File: src/rtl/mem_stage.sv
// mem_stage: pipeline memory stage with EX/MEM and MEM/WB registers, aligned load/store bus access,
// wait-state stalling and bus timeout.
module mem_stage #(
    parameter int TIMEOUT = 255
) (
    input  logic        clk,
    input  logic        rst,
    input  logic        in_valid,
    input  logic [31:0] in_result,
    input  logic [31:0] in_sdata,
    input  logic [4:0]  in_mem_op,
    input  logic [4:0]  in_rd,
    input  logic        in_rd_en,
    output logic        dmem_req,
    output logic        dmem_we,
    output logic [31:0] dmem_addr,
    output logic [31:0] dmem_wdata,
    output logic [3:0]  dmem_wstrb,
    input  logic        dmem_ready,
    input  logic [31:0] dmem_rdata,
    output logic        mem_stall,
    output logic [31:0] memdata,
    output logic        wb_valid,
    output logic [4:0]  wb_rd,
    output logic        wb_rd_en,
    output logic [31:0] wb_data,
    output logic        misalign,
    output logic        bus_err
);
    localparam int CW = $clog2(TIMEOUT + 1);
    typedef enum logic {S_IDLE, S_WAIT} state_t;
    state_t          state;
    logic [CW-1:0]   cnt;
    logic            v, rd_en;
    logic [31:0]     res, sd;
    logic [4:0]      op, rd;
    logic            is_load, is_store, mis, tout, berr;
    logic [1:0]      size;
    logic [7:0]      byte_l;
    logic [15:0]     half_l;
    logic [31:0]     ld_data;
    always_comb begin
        is_load    = op[3];
        is_store   = op[4] & ~op[3];
        size       = (op[1:0] == 2'b11) ? 2'b10 : op[1:0];
        mis        = v & (is_load | is_store) &
                     ((size == 2'b01 & res[0]) | (size == 2'b10 & res[1:0] != 2'b00));
        dmem_req   = v & (is_load | is_store) & ~mis;
        tout       = (state == S_WAIT) && (cnt == CW'(TIMEOUT));
        mem_stall  = dmem_req & ~dmem_ready & ~tout;
        berr       = tout & ~dmem_ready;
        dmem_we    = is_store;
        dmem_addr  = {res[31:2], 2'b00};
        dmem_wdata = size == 2'b00 ? {4{sd[7:0]}} : size == 2'b01 ? {2{sd[15:0]}} : sd;
        dmem_wstrb = ~is_store ? 4'b0000 :
                     size == 2'b00 ? 4'b0001 << res[1:0] :
                     size == 2'b01 ? 4'b0011 << res[1:0] : 4'b1111;
        byte_l     = dmem_rdata[{res[1:0], 3'b000} +: 8];
        half_l     = res[1] ? dmem_rdata[31:16] : dmem_rdata[15:0];
        ld_data    = size == 2'b00 ? {{24{~op[2] & byte_l[7]}}, byte_l} :
                     size == 2'b01 ? {{16{~op[2] & half_l[15]}}, half_l} : dmem_rdata;
    end
    assign memdata = wb_data;
    always_ff @(posedge clk) begin
        if (rst) begin
            {v, res, sd, op, rd, rd_en} <= '0;
            {wb_valid, wb_rd, wb_rd_en, wb_data, misalign, bus_err} <= '0;
            state <= S_IDLE;
            cnt   <= '0;
        end else begin
            if (!mem_stall) begin
                v        <= in_valid;
                res      <= in_result;
                sd       <= in_sdata;
                op       <= in_mem_op;
                rd       <= in_rd;
                rd_en    <= in_rd_en;
                wb_valid <= v;
                wb_rd    <= rd;
                wb_rd_en <= v & rd_en & (rd != 5'd0) & ~is_store & ~mis & ~berr;
                wb_data  <= is_load ? ld_data : res;
                misalign <= mis;
                bus_err  <= berr;
            end
            // the cycle that raised the request already counts as the first wait cycle
            if (state == S_IDLE) begin
                if (dmem_req & ~dmem_ready) begin
                    state <= S_WAIT;
                    cnt   <= CW'(1);
                end
            end else if (dmem_ready | tout) begin
                state <= S_IDLE;
                cnt   <= '0;
            end else begin
                cnt <= cnt + 1'b1;
            end
        end
    end
endmodule

File: config.mk
export PLATFORM = ihp-sg13g2
export DESIGN_NAME = mem_stage
export DESIGN_NICKNAME = d
export VERILOG_FILES = /design/src/rtl/mem_stage.sv
export SDC_FILE = /design/constraint.sdc
export NUM_CORES = 1
export LEC_CHECK = 0
export BUFFER_PORTS_ARGS = -buffer_cell sg13g2_buf_2
export CAP_MARGIN = 40
export CORE_UTILIZATION = 40
export DETAILED_ROUTE_END_ITERATION = 12
export HOLD_SLACK_MARGIN = 0.12
export SYNTH_ARGS = -nofsm -noshare
export SYNTH_HDL_FRONTEND = slang
export SYNTH_SLANG_ARGS = --single-unit
File: constraint.sdc
create_clock -name clk -period 1.4 [get_ports clk]
set_input_delay 0.14 -clock clk [delete_from_list [all_inputs] [get_ports clk]]
set_output_delay 0.14 -clock clk [all_outputs]
set_load 0.01 [all_outputs]
==> reports/results.ini, run 1 <==
[outcome]
status=finished, violations left
violations=fanout limit, setup timing

[setup_path]
crit_path_end_kind=output port
critical_path.startpoint_type=register
worstPathCellList=and4_1 -> nand3_1 -> nand3_1 -> buf_8 -> inv_8 -> buf_16 -> buf_16 -> buf_16
worstPathBufferInverterCount=5
critPathRequiredTime_ps=1260
rr_startpoint=op[1]
cpPeakStageDelay_ps=200
path_class=reg2out
cpLargestDelayFamily=simple AND/OR/NAND/NOR gates
slowest_stage=dfrbpq_2
cp_common_cell=buf_16
cp.arrival_ps=1310
r2r_slack_ps=-20
critPathLaunch=cnt[3]
worstPathMaxFanout=7

[timing]
tightest_slew_ps=351.6
setup_violations=10
skew_ps=5.008
drv_fanout=1
finalHoldViolations=0
min_period_ps=1449
rsz0062_at_grt=true
period_share_pct=103.5
slew_violations=0
hold-worst-slack_ps=136.2
maxSlewHeadroom_pct=85.98
timing.final.ws_setup_ps=-48.99
fmax_ghz=0.6901

[placement]
pre_cts_ws_ps=6.388
globalplace.congestion=0.5581
dpl.hpwl_um=29240
portBuffers=252
placed_area_mm2=0.01624
dp.cells=1256

[finish]
antenna_cells=0
final_nets=1539
area_growth_pct=53.39
stdcell_area_mm2=0.02038
layout-drive-gt1-share_pct=29.55
final_cell_count_no_fill=1428

[synthesis]
yosys_warnings=1
synth_area_mm2=0.01328
ys_seq_area_share_pct=46.47
netlist-cell-type-count=34
synthCells=902
ys_ff_latch=126
syn_avg_cell_area_um2=14.73

[hold_path]
min-delay-start=dmem_rdata[24]
hp-class=in2reg

[global_routing]
grt_max_degree=17
grt_usage_pct=10.63
grt_pass1_wl_um=57180
grt_pass1_vias=7874
antenna_found_initial=0
grt-ovfl-total=0

[floorplan]
die_area_mm2=0.04719
fp.dieW_um=217.2
initial_core_util_pct=41.10
ioPinCount=255
num_rows=47
n_tap_cell=0
core_mm2=0.03232
chipHeight_um=217.2

[detailed_routing]
vias_per_cell=5.461
first_pass_iters=4
drtAntennaViolNets=0
wl_um=39030
drt_iter0_drc=493
post_drt_wl_per_cell_um=27.33
drcViolationCount=0
vias=7799

[clock_network]
cts_max_level=5
cts_buffers=49
cts_root_buffer=buf_8
cts_buffer_depth=3
cts_sinks=126
cts_tree=done
clk_pin_slew_ps=20
clk_latency_ps=370

[job]
cap_violations=0

[pwr]
p_leak_nw=922.4
ir_drop_mv=28.37
pwr_density_cell_mw_per_mm2=557.9

-- layout by cell type (no fill, tap or decap), drive strengths merged, types with 2 or more instances in the layout --
cell and n:
mux4 5, mux2 19, dlygate4sd3 95, buf 446, and3 3, nor3 5
and4 2, inv 19, or2 8, o21ai 85, or3 2, nor2 27
a21o 7, nand3 37, nor2b 22, nand2 184, tiehi 126, and2 10
nand2b 36, a21oi 134, a22oi 10, tielo 2, nand3b 4, dfrbpq 126
nand4 3, a221oi 8
-- registers in the layout, summed over array words and instances, names as in the netlist --
name / cells
bus_err: 1
memdata: 32
misalign: 1
wb_rd_en: 1
sd: 32
wb_rd: 5
wb_valid: 1
op: 5
cnt: 8
v: 1
rd: 5
res: 32
rd_en: 1
state: 1
-- routing by layer --
layer   GRT usage (%)  routed length [um]  vias to the layer above
Metal4         0.6326                1657                        0
Metal3          16.02               16510                      247
Metal1              -                   -                     4002
Metal5              0                   0                        -
Metal2          27.18               20860                     3550
-- synth_stat cells, drive strengths merged --
cell / instances / area share [%]
nand3: 37 / 2.5
xnor2: 1 / 0.11
inv: 17 / 0.79
mux2: 19 / 2.6
dfrbpq: 126 / 46
and3: 3 / 0.29
a21oi: 134 / 9.3
and4: 2 / 0.22
nor3: 5 / 0.34
buf: 143 / 9.9
or4: 1 / 0.11
a21o: 7 / 0.67
nor2: 27 / 1.5
and2: 10 / 0.68
or2: 8 / 0.55
nand2: 184 / 10
tielo: 1 / 0.055
a22oi: 10 / 0.82
mux4: 5 / 1.4
nand4: 3 / 0.25
tiehi: 1 / 0.055
nor4: 1 / 0.082
nand2b: 36 / 2.5
a221oi: 8 / 0.87
nor2b: 22 / 1.5
or3: 2 / 0.19
o21ai: 85 / 5.8
nand3b: 4 / 0.38
-- worst min-delay path: stages --
cell	delay [ps]
buf_2	80
a21oi_1	70
nor2b_1	70
o21ai_1	80
-- stage by stage --
step	utilization [%]	setup TNS (ps)	total power [mW]
after CTS	60.98	-1138	11.31
final	63.04	-148.4	11.37
after floorplan	-	0	5.823
after global placement	50.24	0	6.293
after detailed placement	50.24	0	6.310
after global routing	63.04	-1551	11.72
-- where the power goes --
part	internal, mW	switching (mW)	total (mW)
sequential	5.11	0.113	5.22
clock	3.39	1.41	4.79
combinational	0.699	0.655	1.35
-- final cells by class --
class | instances | area [um^2]
Sequential cell | 126 | 6187
Timing Repair Buffer | 492 | 5781
Fill cell | 1678 | 11940
Tie cell | 128 | 929.0
Inverter | 17 | 112.5
Multi-Input combinational cell | 614 | 5851
Clock inverter | 2 | 10.89
Clock buffer | 49 | 1504
-- cells by family after synthesis --
group                     count (synthesis)  synth area share (%)
muxes                                    24                 4.030
other                                     2                0.1093
DFF                                     126                 46.47
and+or+nand+nor                         345                 21.10
buffers and inverters                   160                 10.74
AOI/OAI and AO/OA                       244                 17.44
xor gates and xnor gates                  1                0.1093
-- final timing paths --
kind / end / depth (start not counted)
setup / recovery: mem_stall / 8
hold / removal: memdata[24] / 4
setup reg to reg: sd[16] / 12
hold reg to reg: sd[18] / 2
-- repair_timing --
item,4_1_cts,5_1_grt
pin swaps,11,14
gates cloned,0,0
hold buffers,95,0
endpoints found under the hold margin,105,0
endpoints found under the setup margin,28,122
resized for setup,52,93
setup buffers,17,15
Note: power is estimated with default switching activity, not from simulation.
==> run 2, diff against run 1 <==
CORE_UTILIZATION = 35   (was 40)
==> reports/results.ini, run 2 (synthesis results as in run 1) <==
[pwr]
p_leak_nw=1242  ; +35%
combPwrFrac_pct=11.7  ; -0.2 points
netSwitchingFraction_pct=18.77  ; -0.35 points
pwr-share-seq_pct=46.2  ; +0.3 points
p_int_mw=9.175  ; -0.20%
fin_total_pwr_mw=11.30  ; -0.62%
ir_drop_mv=12.09  ; -57%
power.switching_mw=2.120  ; -2.4%
pwr-share-clk_pct=42.0  ; -0.2 points
pwr_density_cell_mw_per_mm2=561.6  ; +0.67%

[clock_network]
clk_latency_ps=370  ; about the same
cts_max_level=5  ; unchanged
cts_buffer_depth=3  ; unchanged
cts_tree=done
cts_sinks=126  ; unchanged
cts_root_buffer=buf_8
clk_pin_slew_ps=20  ; about the same
cts_buffers=49  ; unchanged

[floorplan]
fp.dieW_um=229.8  ; +5.8%
n_tap_cell=0  ; unchanged
ioPinCount=255  ; unchanged
core_mm2=0.03748  ; +16%
chipHeight_um=229.8  ; +5.8%
initial_core_util_pct=35.44  ; -5.7 points
die_area_mm2=0.05281  ; +12%
num_rows=51  ; +8.5%

[outcome]
status=finished, violations left
violations=fanout limit, setup timing

[detailed_routing]
post_drt_wl_per_cell_um=26.96  ; -1.4%
vias=7723  ; -0.97%
vias_per_cell=5.420  ; -0.77%
drtAntennaViolNets=0  ; unchanged
wl_um=38420  ; -1.6%
first_pass_iters=4  ; unchanged
drcViolationCount=0  ; unchanged
wl_metal4_um=1355  ; -18%
drt_iter0_drc=584  ; +18%
dr_wl_metal3_um=16640  ; +0.78%
wl_metal2_um=20430  ; -2.1%

[finish]
layout-drive-gt1-share_pct=28.00  ; -1.6 points
stdcell_area_mm2=0.02011  ; -1.3%
mostFrequentLayoutCells=buf_2 (276), nand2_1 (174), tiehi (126)
fill_cells=2137  ; +27%
multi_input_area_mm2=0.005764  ; -1.5%
fin_util_pct=53.67  ; -9.4 points
final_nets=1536  ; -0.19%
seqCellArea_mm2=0.006182  ; about the same
final_common_cell=buf_2
area_growth_pct=51.43
antenna_cells=0  ; unchanged

[setup_path]
cp.arrival_ps=1290  ; -20 ps
rr_startpoint=cnt[2]
slowest_stage=dfrbpq_2
cpPeakStageDelay_ps=190  ; about the same
worstPathBufferInverterCount=5  ; unchanged
path_class=reg2out
critPathLaunch=op[1]
crit_path_end_kind=output port
critPathRequiredTime_ps=1260  ; about the same
critical_path.startpoint_type=register
r2r_slack_ps=50  ; +70 ps
cpLargestDelayFamily=buffers and inverters
worstPathMaxFanout=3  ; -4
worstPathCellList=a21o_1 -> a21oi_2 -> nand3_1 -> buf_8 -> inv_8 -> buf_16 -> buf_16 -> buf_8

[placement]
globalplace.congestion=0.5228  ; -6.3%
dpl.hpwl_um=29790  ; +1.9%
placed_area_mm2=0.01631  ; +0.47%
portBuffers=252  ; unchanged

[timing]
hold-worst-slack_ps=141.7  ; +5.434 ps
skew_ps=8.643  ; +3.634 ps
fmax_ghz=0.6992  ; +1.3%
maxSlewHeadroom_pct=88.45  ; +2.5 points
tightest_slew_ps=289.6  ; -61.93 ps
rsz0062_at_grt=true
setup_violations=5  ; -5
drv_fanout=1  ; unchanged
timing.final.ws_setup_ps=-30.28  ; +18.71 ps
finalHoldViolations=0  ; unchanged
period_share_pct=102.2  ; -1.3 points
slew_violations=0  ; unchanged
fin_tns_setup_ps=-46.82  ; +101.6 ps
min_period_ps=1430  ; -18.71 ps

[global_routing]
antenna_found_initial=0  ; unchanged
grt-ovfl-total=0  ; unchanged
grt_pass1_wl_um=56330  ; -1.5%
grt_usage_pct=9.409  ; -1.2 points
grt_pass1_vias=7873  ; -0.013%
grt_max_degree=17  ; unchanged

[hold_path]
min-delay-start=dmem_rdata[31]
hp-class=in2reg

[job]
cap_violations=0  ; unchanged

[run 2: worst min-delay path, stage by stage]
cell and delay (ps):
buf_2 70, a21oi_1 60, nor2b_1 80, o21ai_1 100
[run 2: final timing paths]
| kind | cells after the start | endpoint |
|---|---|---|
| worst max-delay path | 8 | mem_stall |
| worst min-delay path | 4 | memdata[31] |
| worst max register to register | 11 | memdata[6] |
| worst min register to register | 2 | sd[25] |
[run 2: final cells by class]
cell class | count | share of cell area [%]
flip-flops and latches | 126 | 30.73
multi-input cells | 614 | 28.66
repair buffers | 489 | 27.90
clock buffers | 49 | 7.478
tie cells | 128 | 4.618
inverters | 17 | 0.5593
clock inverters | 2 | 0.05412
[run 2: through the flow]
step                      setup slack [ps]  std cells
after global routing                -113.7       1425
after floorplan                      161.5       1028
after CTS                           -34.11       1425
after detailed placement             37.82       1266
final                               -30.28       1425
after global placement               40.53       1266
[run 2: timing repair]
action,CTS,global route
pin swaps,8,7
hold buffers,94,0
cloned,0,0
setup endpoints to repair,28,133
hold endpoints to repair,100,0
resized for setup,46,62
setup buffers,15,4
[run 2: metal layers]
layer   share of wire, %  vias to the layer above  GRT usage [%]
Metal5                 0                        -              0
Metal4               3.5                        0              0
Metal3                43                      244          15.00
Metal2                53                     3466          23.45
Metal1                 -                     4013              -
[run 2: power by group through the flow]
stage	clock network (mW)	registers, mW	logic, mW
finish	4.75	5.22	1.33
detailed placement	0	5.26	1.07
CTS	4.80	5.22	1.27
floorplan	0	5.22	0.604
global placement	0	5.25	1.06
global route	4.99	5.24	1.44
==> run 3, diff against run 2 <==
ABC_AREA = 1   (was not set)
==> reports/results.ini, run 3 <==
[floorplan]
ioPinCount=255  ; unchanged
num_rows=52  ; +2.0%
chipHeight_um=233.2  ; +1.5%
die_area_mm2=0.05437  ; +2.9%
initial_core_util_pct=35.36  ; -0.087 points
fp.dieW_um=233.2  ; +1.5%
n_tap_cell=0  ; unchanged
core_mm2=0.03887  ; +3.7%

[synthesis]
netlist-cell-type-count=31  ; -8.8%
ys.flop_type=dfrbpq_1
yosys_warnings=1  ; unchanged
synth_area_leader_cell=dfrbpq_1
ys_ff_latch=126  ; unchanged
synth_commonest_cells=nor2_1 (200), nand2_1 (138), dfrbpq_1 (126)
synthCells=1003  ; +11%
syn_avg_cell_area_um2=13.70  ; -6.9%
synth_area_leaders=dfrbpq_1 (45%), nor2_1 (11%), nand2_1 (7.3%), buf_1 (5.3%), nor3_1 (4.9%)
synth_area_mm2=0.01374  ; +3.5%
ys_seq_area_share_pct=44.91  ; -1.6 points
synth_top_area_share_pct=44.91  ; -1.6 points
synthMostInstantiatedCell=nor2_1

[global_routing]
antenna_found_initial=0  ; unchanged
grt_pass1_vias=8228  ; +4.5%
grt-ovfl-total=0  ; unchanged
grt_usage_pct=9.379  ; -0.029 points
grt_max_degree=17  ; unchanged
grt_pass1_wl_um=58270  ; +3.4%

[clock_network]
cts_max_level=5  ; unchanged
cts_buffer_depth=3  ; unchanged
clk_latency_ps=370  ; about the same
cts_sinks=126  ; unchanged
cts_buffers=49  ; unchanged
cts_root_buffer=buf_8
cts_tree=done
clk_pin_slew_ps=20  ; about the same

[timing]
maxSlewHeadroom_pct=90.97  ; +2.5 points
slew_violations=0  ; unchanged
timing.final.ws_setup_ps=-165.3  ; -135.1 ps
rsz0062_at_grt=true
drv_fanout=1  ; unchanged
hold-worst-slack_ps=149.8  ; +8.110 ps
finalHoldViolations=0  ; unchanged
fmax_ghz=0.6388  ; -8.6%
skew_ps=8.723  ; +0.08043 ps
setup_violations=46  ; +41
tightest_slew_ps=226.3  ; -63.31 ps
min_period_ps=1565  ; +135.1 ps
period_share_pct=111.8  ; +9.6 points

[placement]
placed_area_mm2=0.01654  ; +1.4%
dpl.hpwl_um=30280  ; +1.7%
globalplace.congestion=0.5982  ; +14%
portBuffers=252  ; unchanged

[detailed_routing]
drt_iter0_drc=452  ; -23%
wl_metal4_um=1444  ; +6.6%
vias_per_cell=5.139  ; -5.2%
wl_um=39120  ; +1.8%
dr_wl_metal3_um=17940  ; +7.8%
drcViolationCount=0  ; unchanged
first_pass_iters=5  ; +1
post_drt_wl_per_cell_um=25.64  ; -4.9%
vias=7842  ; +1.5%
wl_metal2_um=19740  ; -3.4%
drtAntennaViolNets=0  ; unchanged

[finish]
mostFrequentLayoutCells=buf_2 (273), nor2_1 (188), nand2_1 (135)
fill_cells=2266  ; +6.0%
multi_input_area_mm2=0.005879  ; +2.0%
final_common_cell=buf_2
antenna_cells=0  ; unchanged
layout-drive-gt1-share_pct=27.98  ; about the same
final_nets=1637  ; +6.6%
seqCellArea_mm2=0.006183  ; about the same
area_growth_pct=46.93
stdcell_area_mm2=0.02019  ; +0.40%

[hold_path]
min_to=memdata[10]
hp-class=in2reg
whs_path_depth=5  ; +1
min-delay-start=dmem_rdata[10]

[setup_path]
r2r_slack_ps=-50  ; -100 ps
path_class=reg2out
critical_path.startpoint_type=register
cpPeakStageDelay_ps=190  ; about the same
worstPathMaxFanout=2  ; -1
cp.arrival_ps=1430  ; +140 ps
rr_startpoint=cnt[4]
crit_path_end_kind=output port
reg2reg_depth=11  ; unchanged
rr_endpoint=res[28]
critPathRequiredTime_ps=1260  ; about the same
worstPathCellList=nand3_1 -> nor3_2 -> nand4_1 -> nand2_2 -> buf_8 -> inv_16 -> buf_16 -> buf_16 -> buf_8
slowest_stage=nand4_1

[pwr]
fin_total_pwr_mw=11.40  ; +0.89%
pwr_density_cell_mw_per_mm2=564.4  ; +0.50%
ir_drop_mv=24.27  ; +100%
p_leak_nw=1310  ; +5.5%

[outcome]
status=finished, violations left
violations=fanout limit, setup timing

[job]
cap_violations=0  ; unchanged

run 3: cell count changes in the layout (fill, tap and decap cells not counted), sizes merged, moves of 42 or more:
| cell | previous run | this run |
|---|---|---|
| nor2 | 27 | 213 |
| nor3 | 5 | 85 |
| a21oi | 134 | 59 |
| o21ai | 85 | 29 |
| inv | 19 | 69 |
| nand2 | 184 | 142 |
run 3: final cells by class:
type / count / share of cell area (%)
Multi-Input combinational cell: 674 / 29.11
Clock inverter: 2 / 0.05391
Sequential cell: 126 / 30.62
Timing Repair Buffer: 480 / 26.15
Clock buffer: 49 / 7.448
Inverter: 67 / 2.022
Tie cell: 128 / 4.600
run 3: worst max-delay path by stage:
stage / from / endpoint
final: cnt[4] / mem_stall
after global routing: cnt[4] / mem_stall
after CTS: cnt[2] / mem_stall
after detailed placement: cnt[3] / res[3]
after global placement: cnt[3] / memdata[1]
after floorplan: res[0] / sd[11]
run 3: routing by layer:
metal | part of all wire, % | vias to the layer above | track usage, %
Metal5 | 0 | - | 0
Metal4 | 3.7 | 0 | 0.7456
Metal3 | 46 | 194 | 15.51
Metal2 | 50 | 3502 | 21.97
Metal1 | - | 4146 | -
run 3: where the power goes:
part	internal (mW)	switching [mW]
logic	0.685	0.700
registers	5.14	0.122
clock network	3.38	1.37
total	9.20	2.19
run 3: logic make-up (layout without fill, tap and decap cells):
logic type      after synthesis  count (layout)  synth area share, %
simple gates                569             569                33.98
buf+inv                     201             598                13.28
flops                       126             126                44.91
compound gates               93              93                6.243
mux                           8               8                1.056
xor+xnor                      4               4               0.4224
other cells                   2             128               0.1056
run 3: what timing repair did:
action                                 4_1_cts  5_1_grt
setup buffers                               29       14
resized for setup                           43       65
pin swaps                                    8       12
hold buffers                                83        0
endpoints found under the hold margin       88        0
setup endpoints to repair                   38      148
run 3: critical path, delay by kind of cell, from the launching register on:
family / cells / cell delay [ps]
and+or+nand+nor: 4 / 530
buffers and inverters: 5 / 340
DFF: 1 / 180
run 3: through the flow:
stage	std cells	utilization [%]	TNS [ps]	setup WS [ps]
2_1_floorplan	1129	-	0	183.3
3_3_place_gp	1363	42.55	0	50.61
3_5_place_dp	1363	42.55	-176.9	-50.69
4_1_cts	1525	50.98	-3542	-157.3
5_1_grt	1526	51.95	-9781	-282.5
6_report	1526	51.95	-905.3	-165.3
